--- src/rtl/gamma_pkg.sv ---
// Shared gamma definitions used by both the coder and decoder so that the
// two ends generate an identical gamma sequence.
package gamma_pkg;

  localparam int GAMMA_W = 8;

  typedef logic [GAMMA_W-1:0] byte_t;

  localparam byte_t A_MULT_DEF = 8'd5;
  localparam byte_t C_INC_DEF  = 8'd3;

  typedef enum logic {
    IDLE = 1'b0,
    RUN  = 1'b1
  } dec_state_t;

endpackage

--- src/rtl/gamma_lcg.sv ---
// 8-bit linear congruential gamma generator: g_{k+1} = A*g_k + C (mod 256).
// Loads the seed on load, advances only on step.
module gamma_lcg
  import gamma_pkg::*;
#(
  parameter byte_t A_MULT = A_MULT_DEF,
  parameter byte_t C_INC  = C_INC_DEF
) (
  input  logic  clk,
  input  logic  rst,
  input  logic  load,
  input  byte_t seed,
  input  logic  step,
  output byte_t gamma
);

  byte_t gamma_r;
  byte_t gamma_next_s;

  // Product and sum are both truncated to the gamma width.
  assign gamma_next_s = (A_MULT * gamma_r) + C_INC;
  assign gamma        = gamma_r;

  // Gamma register: load has priority over step.
  always_ff @(posedge clk) begin
    if (rst) begin
      gamma_r <= 8'd0;
    end else if (load) begin
      gamma_r <= seed;
    end else if (step) begin
      gamma_r <= gamma_next_s;
    end
  end

endmodule

--- src/rtl/gamma_decoder.sv ---
// Additive-gamma stream decoder: plaintext = ciphertext - gamma (mod 256).
// Optional running plaintext checksum port enabled by GAMMA_DECODER_CHECKSUM_EN.
module gamma_decoder
  import gamma_pkg::*;
#(
  parameter byte_t A_MULT = A_MULT_DEF,
  parameter byte_t C_INC  = C_INC_DEF
) (
  input  logic  clk,
  input  logic  rst,
  input  logic  seed_load,
  input  byte_t seed,
  input  logic  s_valid,
  output logic  s_ready,
  input  byte_t s_data,
  output logic  m_valid,
  input  logic  m_ready,
  output byte_t m_data
`ifdef GAMMA_DECODER_CHECKSUM_EN
  ,
  output byte_t checksum
`endif
);

  dec_state_t state_r;
  dec_state_t next_state_s;
  logic       m_valid_r;
  byte_t      m_data_r;
  byte_t      gamma_s;
  byte_t      plain_s;
  logic       s_ready_s;
  logic       accept_s;

  // A reseed cycle never accepts, so the byte must be re-presented afterwards.
  assign s_ready_s = (state_r == RUN) && !seed_load && (!m_valid_r || m_ready);
  assign accept_s  = (state_r == RUN) && s_valid && s_ready_s;
  assign plain_s   = s_data + ~gamma_s + 8'd1;

  assign s_ready = s_ready_s;
  assign m_valid = m_valid_r;
  assign m_data  = m_data_r;

  gamma_lcg #(
    .A_MULT (A_MULT),
    .C_INC  (C_INC)
  ) u_lcg (
    .clk   (clk),
    .rst   (rst),
    .load  (seed_load),
    .seed  (seed),
    .step  (accept_s),
    .gamma (gamma_s)
  );

  // State register.
  always_ff @(posedge clk) begin
    if (rst) begin
      state_r <= IDLE;
    end else begin
      state_r <= next_state_s;
    end
  end

  // Next-state logic: seed_load enters RUN from any state.
  always_comb begin
    next_state_s = state_r;
    case (state_r)
      IDLE: begin
        if (seed_load) begin
          next_state_s = RUN;
        end else begin
          next_state_s = IDLE;
        end
      end
      RUN: begin
        next_state_s = RUN;
      end
      default: begin
        next_state_s = IDLE;
      end
    endcase
  end

  // Output register; a reseed discards any pending byte.
  always_ff @(posedge clk) begin
    if (rst) begin
      m_valid_r <= 1'b0;
      m_data_r  <= 8'd0;
    end else if (seed_load) begin
      m_valid_r <= 1'b0;
    end else if (accept_s) begin
      m_valid_r <= 1'b1;
      m_data_r  <= plain_s;
    end else if (m_valid_r && m_ready) begin
      m_valid_r <= 1'b0;
    end
  end

`ifdef GAMMA_DECODER_CHECKSUM_EN
  byte_t checksum_r;

  assign checksum = checksum_r;

  // Running sum updated on the same edge that loads m_data.
  always_ff @(posedge clk) begin
    if (rst || seed_load) begin
      checksum_r <= 8'd0;
    end else if (accept_s) begin
      checksum_r <= checksum_r + plain_s;
    end
  end
`endif

endmodule

--- config.mk ---
export PLATFORM = ihp-sg13g2
export DESIGN_NAME = gamma_decoder
export DESIGN_NICKNAME = d
export VERILOG_FILES = /design/src/rtl/gamma_pkg.sv /design/src/rtl/gamma_lcg.sv /design/src/rtl/gamma_decoder.sv
export SDC_FILE = /design/constraint.sdc
export NUM_CORES = 1
export LEC_CHECK = 0
export ABC_AREA = 1
export ABC_CLOCK_PERIOD_IN_PS = 1400
export BUFFER_PORTS_ARGS = -buffer_cell sg13g2_buf_2
export CORE_MARGIN = 20
export CORE_UTILIZATION = 55
export CTS_CLUSTER_DIAMETER = 60
export DETAILED_ROUTE_END_ITERATION = 6
export PLACE_DENSITY = 0.82
export SLEW_MARGIN = 20
export SYNTH_ARGS = -nofsm -noshare
export SYNTH_HDL_FRONTEND = slang
export SYNTH_HIERARCHICAL = 1
export SYNTH_SLANG_ARGS = --single-unit
--- constraint.sdc ---
create_clock -name clk -period 1.4 [get_ports clk]
set_input_delay 0.14 -clock clk [delete_from_list [all_inputs] [get_ports clk]]
set_output_delay 0.14 -clock clk [all_outputs]
set_load 0.01 [all_outputs]
== Word level (Yosys, flattened, before mapping) ==
Cells that the tools add are included.
Word-level totals
  latch bits: 0
  RAM bits: 0
  bits in read-only memories: 0
  word-level logic and storage cells: 29
  input port bits: 21
  output and inout bits: 10
  register bits after elaboration: 18
  memories kept: 0
Operators by class
  bitwise logic cells: 3
  magnitude comparators: 0
  reductions and logical operators: 12
  muxes and demuxes: 6
  shift operators: 0
  $mul: 1
  $add $sub $neg: 3
  div/mod/pow operators: 0
  equality and inequality tests: 0
Operator list (count)
  two-way mux 8 bit: 2
  adder 8 x 1 -> 8 bit, second input constant: 1
  adder 8 x 2 -> 8 bit, second input constant: 1
  adder 8 bit: 1
  multiplier 3 x 8 -> 8 bit, first input constant: 1
  NOT 8 bit: 1
  logical AND 1 bit: 5
  nonzero test 2 bit: 2
  two-way mux 1 bit: 3
  logical NOT 1 bit: 2
  NOT 1 bit: 2
  case mux 1 bit (2 select lines): 1
  AND reduction 2 bit: 1
  OR reduction 2 bit: 1
  logical OR 1 bit: 1

== Depth between registers and ports, before layout ==
Gate-level depths: netlist (run 1).
  depth after elaboration: 6
  gate-level depth with buffers: 16
  gate-level depth less buffers: 16

== Modules after synthesis ==
The synthesis (run 1) kept the hierarchy.
Modules (own cells, without submodules)
  gamma_decoder: area each 1181.2 µm², sequential area each 489.9 µm², cells an instance 80, instances 1
  gamma_lcg: area each 1171.9 µm², sequential area each 391.9 µm², cells an instance 93, instances 1

== Worst setup path after synthesis (run 1) ==
OpenSTA, ideal clock, no wires.
  path type: register to register
  start: register m_valid_r (netlist: m_valid)
  end: register u_lcg.gamma_r[2] (netlist: u_lcg/gamma[2])
  setup time: 0.124 ns
  arrival: 1.189 ns
  buffers on the path: 1
  data required time: 1.276 ns
  period minus slack after synthesis: 1.313 ns
  slack: 0.087 ns
  stages on the path, launching flop included: 12
  cells stage by stage: dfrbpq_1 > nand2_1 > and3_1 > nand2_1 > inv_1 > buf_1 > inv_1 > nor2_2 > inv_1 > nor3_1 > a221oi_1 > nor2_1
On the way
  word-level cells in the longest chain between the ends: 5
RTL lines
  from (decl): line gamma_decoder.sv:27  | logic m_valid_r;
  from (signal assigned): line gamma_decoder.sv:87  | m_valid_r <= 1'b0;
  from (signal assigned): line gamma_decoder.sv:90  | m_valid_r <= 1'b0;
  from (signal assigned): line gamma_decoder.sv:92  | m_valid_r <= 1'b1;
  logical NOT 1 bit: line gamma_decoder.sv:35  | assign s_ready_s = (state_r == RUN) && !seed_load && (!m_valid_r || m_ready);
  logical OR 1 bit: line gamma_decoder.sv:35
  logical AND 1 bit: line gamma_decoder.sv:35
  named net s_ready: line gamma_decoder.sv:14  | output logic s_ready,
  logical AND 1 bit: line gamma_decoder.sv:36  | assign accept_s = (state_r == RUN) && s_valid && s_ready_s;
  named net accept_s: line gamma_decoder.sv:32  | logic accept_s;
  nonzero test 2 bit (no source line)
  to (signal assigned): line gamma_lcg.sv:31  | gamma_r <= gamma_next_s;
  to (decl): line gamma_lcg.sv:17  | byte_t gamma_r;
The timed path passes the listed nets, and every way through them passes these cells.
A chain may end at the register's enable or synchronous reset.

== Worst setup path after layout (run 1) ==
  start: register u_lcg.gamma_r[2] (netlist: u_lcg/gamma[2])
  end: register u_lcg.gamma_r[7] (netlist: u_lcg/gamma[7])
On the way
  word-level cells in the longest chain between the ends: 4
RTL lines
  multiplier 3 x 8 -> 8 bit: line gamma_lcg.sv:21  | assign gamma_next_s = (A_MULT * gamma_r) + C_INC;
  adder 8 x 2 -> 8 bit: line gamma_lcg.sv:21
  two-way mux 8 bit: line gamma_lcg.sv:30  | end else if (step) begin
  two-way mux 8 bit: line gamma_lcg.sv:28  | end else if (load) begin
No other way between the ends. The select of a mux whose other input is x is not followed.

==> results of run 1 <==
==> how the worst min path moves through the flow <==
stage,slack (ns),endpoint,depth (start not counted)
2_1_floorplan,0.19,state_r,1
3_3_place_gp,0.28,state_r,2
3_5_place_dp,0.28,state_r,2
4_1_cts,0.08,state_r,2
5_1_grt,0.06,state_r,2
6_report,0.08,state_r,2
==> where the power goes <==
part / total (mW) / internal (mW) / switching [mW]
clock: 0.187 / 0.0752 / 0.111
sequential: 0.744 / 0.724 / 0.0192
combinational: 0.202 / 0.0897 / 0.112
==> routing by layer <==
metal   vias up  GRT usage  part of all wire
Metal1      693          -                 -
Metal5        -          0                 0
Metal3       64     0.0820              0.38
Metal4        0          0             0.068
Metal2      593      0.181              0.55
==> final cells by class <==
| class | count | area [um2] | share of cell area |
|---|---|---|---|
| clock inverters | 2 | 10.9 | 0.00376 |
| flip-flops and latches | 18 | 889 | 0.307 |
| repair buffers | 44 | 374 | 0.129 |
| clock buffers | 5 | 45.4 | 0.0157 |
| inverters | 22 | 129 | 0.0445 |
| tie cells | 18 | 131 | 0.0452 |
| multi-input cells | 129 | 1310 | 0.454 |
==> repair_timing <==
| action | CTS | global route |
|---|---|---|
| resized for setup | 0 | 4 |
| setup buffers | 0 | 8 |
| endpoints found under the setup margin | 0 | 4 |
| hold buffers | 0 | 0 |
==> cells in the mapped netlist (all sizes together) <==
library cell | count | area, um2
a22oi | 6 | 65.1
o21ai | 12 | 109
nand2 | 34 | 301
a21o | 1 | 12.7
buf | 2 | 14.5
nor2 | 8 | 76.2
nand2b | 6 | 54.4
dfrbpq | 18 | 882
nand3b | 2 | 25.4
inv | 22 | 129
nor3 | 2 | 18.1
a221oi | 2 | 29.0
a21oi | 26 | 236
and3 | 1 | 12.7
tiehi | 2 | 14.5
xnor2 | 14 | 203
nand3 | 5 | 45.4
nand4 | 1 | 10.9
nor2b | 3 | 27.2
xor2 | 6 | 87.1
==> state kept, by name (all words and copies together) (netlist names) <==
register and flops:
m_data 8, state_r 1, u_lcg/gamma 8, m_valid 1
==> metrics by stage <==
step | utilization | power (mW)
after floorplan | - | 0.881
after global placement | 0.707 | 0.934
after detailed placement | 0.707 | 0.943
after CTS | 0.721 | 1.13
after global routing | 0.738 | 1.18
final | 0.738 | 1.13
==> logic make-up after synthesis <==
| logic type | count (synthesis) | share of synthesized area |
|---|---|---|
| compound gates | 47 | 0.192 |
| xor+xnor | 20 | 0.123 |
| buf+inv | 24 | 0.0609 |
| flops | 18 | 0.375 |
| other cells | 2 | 0.00617 |
| simple gates | 62 | 0.243 |
==> summary.md, run 1 <==
| Metric | Value |
|---|---|
| Status | finished, final reports clean |
| Cells along the critical path | xor2_1 > nand2b_1 > nand3_1 > nand2_2 > nand2_2 > nand2_2 > nand2_2 > nand3_1 > nand3_1 > a21oi_1 |
| Global-route wire length before repair | 7560 um |
| Critical path's most frequent cell | nand2_2 |
| Final max-slew violation count | 0 |
| Setup TNS | 0 ns |
| Final worst slack | 0.0987 ns |
| Routed Metal4 length | 336 um |
| Yosys reg bits | 18 |
| Routed length on Metal3 | 1860 um |
| Max-fanout violation count | 0 |
| RSZ-0062 raised after global routing | true |
| Largest net degree at the start of global routing | 9 |
| Root Buffer Master | buf_2 |
| Cell count after synthesis | 173 |
| Worst R2R Setup Slack | 0.1 ns |
| Final hold viol count | 0 |
| CTS Buf Count | 5 |
| DPL Wire Length | 3950 um |
| WL/cell | 20.7 um |
| Number of vias in the routed layout | 1350 |
| Critical R2R Launch | u_lcg/gamma[2] |
| Worst reg2reg path depth | 10 |
| Final Wtd Congestion | 0.473 |
| Layout Cells excl Fill | 238 |
| Min-delay src | rst |
| P_leak | 77.4 nW |
| Clk Latency, worst-skew pair | 0.19 ns |
| Final instance area | 0.00289 mm2 |
| Max Cap Viol | 0 |
| Most frequent cells in the layout | buf_2 (35), a21oi_1 (26), inv_1 (21) |
| Critical path arrival | 1.36 ns |
| WP buf/inv | 0 |
| CP endpoint | u_lcg/gamma[7] |
| CTS tree | done |
| Number of antenna violations at the first check in global routing | 0 |
| Yosys warning total | 4 |
| H-tree Lvls | 2 |
| Layout area overhead | 22.9% |
| Final min period | 1.30 ns |
| DP Worst Slack | 0.0434 ns |
| Cell Rows | 16 |
| WP depth | 10 |
| IO Pins | 31 |
| FILL cells | 200 |
| Reg-to-reg critical path endpoint | u_lcg/gamma[7] |
| # diodes | 0 |
| Sequential area share after synthesis | 0.375 |
| Share of cells above drive strength 1 | 0.261 |
| Worst path max stage delay | 0.26 ns |
| All-layer global routing usage | 0.0624 |
| Fmax achieved | 768 MHz |
| Hold WC Path Type | in -> reg |
| Syn_area_per_cell | 13.6 um2 |
| Worst setup EP type | flop |
| Core area | 0.00392 mm2 |
| Initial DRT Pass Iterations | 4 |
| Crit-path max FO | 8 |
| PortBufs | 30 |
| Critical Path RT | 1.46 ns |
| Drc violations | 0 |
| Routed Antenna Nets | 0 |
| Critical path's slowest cell | dfrbpq_2 |
| Placed Cells | 223 |
| Startpoint Class | flop |
| CTS Sinks | 18 |
| Worst Tran Pin Value | 0.256 ns |
| Reg clk slew, reported paths | 0.06 ns |
| Largest delay share family, worst path | simple AND/OR/NAND/NOR gates |
| Die Wd | 105 um |
| Via density per instance | 5.67 |
| Final net count | 259 |
| Initial Utilization | 0.600 |
| Worst clock skew | 0.00786 ns |
| Fin Hold WS | 0.0849 ns |
| Die ar. | 0.0111 mm2 |
| Die H | 105 um |
| GRT overflow | 0 |
| Worst vdd ir | 3330 uV |
| Crit path launch | u_lcg/gamma[2] |
| Commonest non-fill, non-tap cell in the layout | buf_2 |
| Detailed Route WL | 4920 um |
| CTS max path bufs | 2 |
| Vias in the first global route | 1263 |
| Synth cell types | 24 |
| Initial DRC count | 96 |
| Power Dens Cells | 391 mW/mm2 |
| Post-DP Area | 0.00277 mm2 |
| Synth Cell Area | 0.00235 mm2 |
| N_taps | 0 |
| Final setup vio count | 0 |
| WL Metal2 | 2730 um |
| Final Cycle Share | 0.930 |
| Slew margin rel. | 0.898 |
| CP Class | reg -> reg |
Note: power is estimated with default switching activity, not from simulation.
==> run 2, diff against run 1 <==
ABC_CLOCK_PERIOD_IN_PS = 1500   (was 1400)
GPL_TIMING_DRIVEN = 0   (was default)
clock period = 1.5 ns   (was 1.4 ns; I/O delays follow)
==> run 2 against run 1 <==
  * Design area down 2.0%
  * Clock skew up 0.0050 ns
  * Sequential share of layout area up 0.37 points
  * Die area unchanged
  * Combinational power down 11%
  * Non-clock buffer count down 8
  * Critical path type unchanged
  * Largest cell class unchanged
==> summary.md, run 2 (synthesis gave the netlist of run 1 again) <==
| Metric | Value |
|---|---|
| Die ar. | 0.0111 mm2 (unchanged) |
| Clk Latency, worst-skew pair | 0.20 ns (about the same) |
| Fmax achieved | 727 MHz (-5.4%) |
| Drc violations | 0 (unchanged) |
| P_leak | 80.9 nW (+4.5%) |
| DPL Wire Length | 3810 um (-3.5%) |
| Core area | 0.00392 mm2 (unchanged) |
| H-tree Lvls | 2 (unchanged) |
| P_int | 824 uW (-7.4%) |
| Largest net degree at the start of global routing | 9 (unchanged) |
| Root Buffer Master | buf_2 |
| WL Metal2 | 2780 um (+2.0%) |
| Critical Path RT | 1.57 ns (+0.11 ns) |
| Share of cells above drive strength 1 | 0.261 (+0.000365) |
| Clock power share | 0.173 (+0.008) |
| Max-fanout violation count | 0 (unchanged) |
| Final net count | 251 (-3.1%) |
| CTS Sinks | 18 (unchanged) |
| Final min period | 1.38 ns (+0.0750 ns) |
| Routed Antenna Nets | 0 (unchanged) |
| Final hold viol count | 0 (unchanged) |
| Routed length on Metal3 | 1800 um (-2.8%) |
| Critical path arrival | 1.45 ns (+0.09 ns) |
| Final worst slack | 0.124 ns (+0.0250 ns) |
| Status | finished, final reports clean |
| Initial DRC count | 37 (-61%) |
| Cell Rows | 16 (unchanged) |
| RSZ-0062 raised after global routing | false |
| Die Wd | 105 um (unchanged) |
| Final Cycle Share | 0.918 (-0.0120) |
| Reg clk slew, reported paths | 0.07 ns (about the same) |
| Post-CTS Setup Inserts | 0 (unchanged) |
| N_taps | 0 (unchanged) |
| Final setup vio count | 0 (unchanged) |
| Number of vias in the routed layout | 1268 (-6.1%) |
| Worst Tran Pin Value | 0.291 ns (+0.0346 ns) |
| Sw frac | 0.219 (+0.00443) |
| Layout area overhead | 20.4% |
| All-layer global routing usage | 0.0621 (-0.000287) |
| CTS tree | done |
| Die H | 105 um (unchanged) |
| Final max-slew violation count | 0 (unchanged) |
| Commonest non-fill, non-tap cell in the layout | buf_2 |
| DP Worst Slack | -0.0834 ns (-0.127 ns) |
| Worst vdd ir | 2610 uV (-22%) |
| Number of antenna violations at the first check in global routing | 0 (unchanged) |
| FILL cells | 199 (-0.50%) |
| Final instance area | 0.00283 mm2 (-2.0%) |
| Initial DRT Pass Iterations | 4 (unchanged) |
| Final Core Density | 0.723 (-0.0148) |
| CTS Buf Count | 5 (unchanged) |
| Via density per instance | 5.51 (-2.8%) |
| Global-route wire length before repair | 7580 um (+0.28%) |
| Layout Cells excl Fill | 230 (-3.4%) |
| Initial Utilization | 0.600 (unchanged) |
| Power Dens Cells | 372 mW/mm2 (-5.0%) |
| Max Cap Viol | 0 (unchanged) |
| PnR Total Power | 1.05 mW (-6.9%) |
| Crit-path max FO | 7 (-1) |
| Logic pwr share | 0.170 (-0.008) |
| CP Class | reg -> reg |
| # hold bufs at CTS | 0 (unchanged) |
| Fin Hold WS | 0.0850 ns (+0.000182 ns) |
| Final Wtd Congestion | 0.473 (+0.11%) |
| Routed Metal4 length | 140 um (-58%) |
| Startpoint Class | flop |
| GRT overflow | 0 (unchanged) |
| Most frequent cells in the layout | buf_2 (35), a21oi_1 (26), inv_1 (19), nand2_1 (19) |
| CTS max path bufs | 2 (unchanged) |
| Hold WC Path Type | in -> reg |
| IO Pins | 31 (unchanged) |
| Part of the power in registers | 0.657 (about the same) |
| Worst clock skew | 0.0129 ns (+0.00504 ns) |
| Placed Cells | 223 (unchanged) |
| Post-DP Area | 0.00277 mm2 (unchanged) |
| DR top layer | Metal4 |
| Sw power | 230 uW (-4.9%) |
| WL/cell | 20.5 um (-0.60%) |
| Setup TNS | 0 ns (unchanged) |
| Vias in the first global route | 1290 (+2.1%) |
| # diodes | 0 (unchanged) |
| Slew margin rel. | 0.884 (-0.0138) |
| Worst setup EP type | flop |
| PortBufs | 30 (unchanged) |
| Detailed Route WL | 4730 um (-3.9%) |
-- run 2: routing by layer --
metal   GRT usage  vias up
Metal5          0        -
Metal3     0.0870       27
Metal2      0.173      561
Metal4          0        0
Metal1          -      680
-- run 2: critical path: stages, from the launching register on --
cell and delay (ns):
dfrbpq_1 0.19, nand2_1 0.05, and3_1 0.12, nand2_1 0.12
inv_4 0.07, buf_1 0.08, buf_1 0.12, inv_1 0.06
nor2_2 0.11, inv_2 0.08, nor3_1 0.12, a221oi_1 0.06
nor2_1 0.07
-- run 2: final timing paths --
| path | startpoint | to | slack (ns) | depth (start not counted) |
|---|---|---|---|---|
| setup / recovery | m_valid | u_lcg/gamma[2] | 0.12 | 12 |
| hold / removal | rst | u_lcg/gamma[7] | 0.09 | 2 |
| hold reg to reg | state_r | state_r | 0.32 | 2 |
| setup reg to reg | m_valid | u_lcg/gamma[2] | 0.12 | 12 |
-- run 2: repair_timing --
item                       4_1_cts  5_1_grt
resized for setup                1        2
hold endpoints to repair         0        0
setup endpoints to repair        1        4
-- run 2: cell type report --
class	instances	area [um2]	share of cell area
buffer	2	14.5	0.00512
clock buffer	5	45.4	0.0160
clock inverter	2	10.9	0.00384
inverter	22	136	0.0480
multi-input combinational	129	1310	0.464
sequential	18	882	0.311
tie	18	131	0.0461
timing repair buffer	34	301	0.106
-- run 2: power groups by stage --
| stage | Clock (mW) | Combinational [mW] | Sequential [mW] |
|---|---|---|---|
| 6_report | 0.182 | 0.179 | 0.693 |
| 2_1_floorplan | 0 | 0.122 | 0.701 |
| 3_5_place_dp | 0 | 0.176 | 0.704 |
| 4_1_cts | 0.189 | 0.178 | 0.692 |
| 3_3_place_gp | 0 | 0.167 | 0.702 |
| 5_1_grt | 0.203 | 0.199 | 0.694 |
==> run 3, diff against run 2 <==
CORE_UTILIZATION = 40   (was 55)
PLACE_DENSITY = 0.62   (was 0.82)
==> run 3 against run 2 <==
  * Global-route usage is 1.2 points lower
  * Register-to-register slack better by 0.02 ns
  * Critical endpoint unchanged
  * Clock-buffer cell count stayed put
  * Final cell count is 1.3% higher
  * Via count is 2.6% lower
  * Total power is 6.1% higher
  * Combinational power hardly changed
  * Design area is 1.7% higher
  * Setup slack better by 0.023 ns
==> summary.md, run 3 (synthesis gave the netlist of run 1 again) <==
| Metric | Value |
|---|---|
| Commonest non-fill, non-tap cell in the layout | buf_2 |
| Layout area overhead | 22.5% |
| Max-fanout violation count | 0 (unchanged) |
| Final setup vio count | 0 (unchanged) |
| PortBufs | 30 (unchanged) |
| CTS tree | done |
| Power Dens Cells | 388 mW/mm2 (+4.3%) |
| CTS max path bufs | 2 (unchanged) |
| Metal2 Track Usage GR | 0.138 (-0.0348) |
| FILL cells | 345 (+73%) |
| RSZ-0062 raised after global routing | false |
| CP Class | reg -> reg |
| Grt peak-use layer | Metal2 |
| WL/cell | 20.3 um (-1.2%) |
| Clk Latency, worst-skew pair | 0.19 ns (about the same) |
| Cell Rows | 19 (+3) |
| Status | finished, final reports clean |
| Die Wd | 117 um (+11%) |
| IO Pins | 31 (unchanged) |
| Final min period | 1.35 ns (-0.0229 ns) |
| Final net count | 254 (+1.2%) |
| Routed Metal4 length | 84 um (-40%) |
| Via density per instance | 5.30 (-3.9%) |
| Initial Utilization | 0.429 (-0.171) |
| Share of cells above drive strength 1 | 0.258 (-0.00336) |
| Critical path's slowest cell | dfrbpq_1 |
| Metal3 usage | 0.0719 (-0.0151) |
| WL Metal2 | 2770 um (-0.43%) |
| Critical Path RT | 1.57 ns (about the same) |
| Final Wtd Congestion | 0.471 (-0.46%) |
| Worst setup EP type | flop |
| Critical path arrival | 1.42 ns (-0.03 ns) |
| Drc violations | 0 (unchanged) |
| Detailed Route WL | 4730 um (+0.13%) |
| DPL Wire Length | 3780 um (-0.91%) |
| Die ar. | 0.0136 mm2 (+23%) |
| Slew margin rel. | 0.872 (-0.0114) |
| Initial DRT Pass Iterations | 4 (unchanged) |
| P_leak | 170 nW (+110%) |
| Worst clock skew | 0.00549 ns (-0.00741 ns) |
| Fmax achieved | 739 MHz (+1.7%) |
| Fin Hold WS | 0.104 ns (+0.0189 ns) |
| # diodes | 0 (unchanged) |
| Startpoint Class | flop |
| Initial DRC count | 84 (+130%) |
| Core area | 0.00548 mm2 (+40%) |
| # hold bufs at CTS | 0 (unchanged) |
| Routed Antenna Nets | 0 (unchanged) |
| Reg clk slew, reported paths | 0.04 ns (-0.03 ns) |
| CTS Sinks | 18 (unchanged) |
| Number of vias in the routed layout | 1235 (-2.6%) |
| Final Cycle Share | 0.902 (-0.0152) |
| Die H | 117 um (+11%) |
| Vias in the first global route | 1267 (-1.8%) |
| All-layer global routing usage | 0.0504 (-0.0117) |
| Crit-path max FO | 7 (unchanged) |
| Worst path max stage delay | 0.18 ns (about the same) |
| H-tree Lvls | 2 (unchanged) |
| Largest net degree at the start of global routing | 9 (unchanged) |
| Global-route wire length before repair | 7760 um (+2.4%) |
| Max Cap Viol | 0 (unchanged) |
| Most frequent cells in the layout | buf_2 (30), a21oi_1 (26), inv_1 (19), nand2_1 (19) |
| Cells along the critical path | nand2_1 > and3_1 > nand2_1 > inv_4 > buf_1 > buf_1 > inv_1 > nor2_2 > inv_2 > nor3_1 > a221oi_1 > nor2_1 |
| Final Core Density | 0.526 (-0.197) |
| N_taps | 0 (unchanged) |
| Final hold viol count | 0 (unchanged) |
| WP buf/inv | 5 (unchanged) |
| Root Buffer Master | buf_4 |
| Final max-slew violation count | 0 (unchanged) |
| Metal4 Use GR | 0 (unchanged) |
| Worst Tran Pin Value | 0.320 ns (+0.0287 ns) |
| Number of antenna violations at the first check in global routing | 0 (unchanged) |
| Largest delay share family, worst path | simple AND/OR/NAND/NOR gates |
| Worst vdd ir | 7520 uV (+190%) |
| GRT overflow | 0 (unchanged) |
| Hold WC Path Type | in -> reg |
| CTS Buf Count | 5 (unchanged) |
| Routed length on Metal3 | 1880 um (+4.1%) |
==> run 3: worst register-to-register path, stage delays in order (launching register included) <==
cell and delay (ns):
dfrbpq_1 0.18, nand2_1 0.05, and3_1 0.12, nand2_1 0.12, inv_4 0.07, buf_1 0.08
buf_1 0.12, inv_1 0.06, nor2_2 0.11, inv_2 0.08, nor3_1 0.12, a221oi_1 0.06
nor2_1 0.07
==> run 3: per-layer routing <==
metal / vias to the layer above / share of wire
Metal4: 0 / 0.018
Metal5: - / 0
Metal1: 690 / -
Metal2: 521 / 0.59
Metal3: 24 / 0.40
==> run 3: area by class of cell <==
cell class,instances,area (um2),area share
clock inverter,2,10.9,0.00378
sequential,18,882,0.306
clock buffer,5,72.6,0.0252
multi-input combinational,129,1310,0.456
inverter,22,136,0.0472
tie,18,131,0.0453
buffer,2,14.5,0.00503
timing repair buffer,37,323,0.112
==> run 3: worst paths after layout <==
check,from,end,slack [ns],cells after the start
max,m_valid,u_lcg/gamma[2],0.15,12
min,rst,u_lcg/gamma[6],0.10,2
max reg2reg,m_valid,u_lcg/gamma[2],0.15,12
min reg2reg,state_r,state_r,0.30,2
==> run 3: report_power, final <==
part	internal, mW	total (mW)	switching, mW
Sequential	0.677	0.696	0.0190
Clock	0.126	0.243	0.116
Combinational	0.0805	0.180	0.0992
==> run 3: what timing repair did <==
item                       4_1_cts  5_1_grt
setup endpoints to repair        1        5
setup buffers                    0        3
gates resized for setup          1        2
pin swaps                        0        1
==> run 3: stage by stage <==
stage / TNS [ns] / area (um2) / total power, mW / std cells / setup WS, ns
final: 0 / 2880 / 1.12 / 233 / 0.147
after global routing: 0 / 2880 / 1.18 / 233 / 0.0223
after CTS: 0 / 2860 / 1.13 / 230 / 0.0487
after detailed placement: -0.309 / 2770 / 0.880 / 223 / -0.0891
after global placement: -0.595 / 2740 / 0.872 / 219 / -0.148
after floorplan: 0 / 2470 / 0.822 / 189 / 0.187
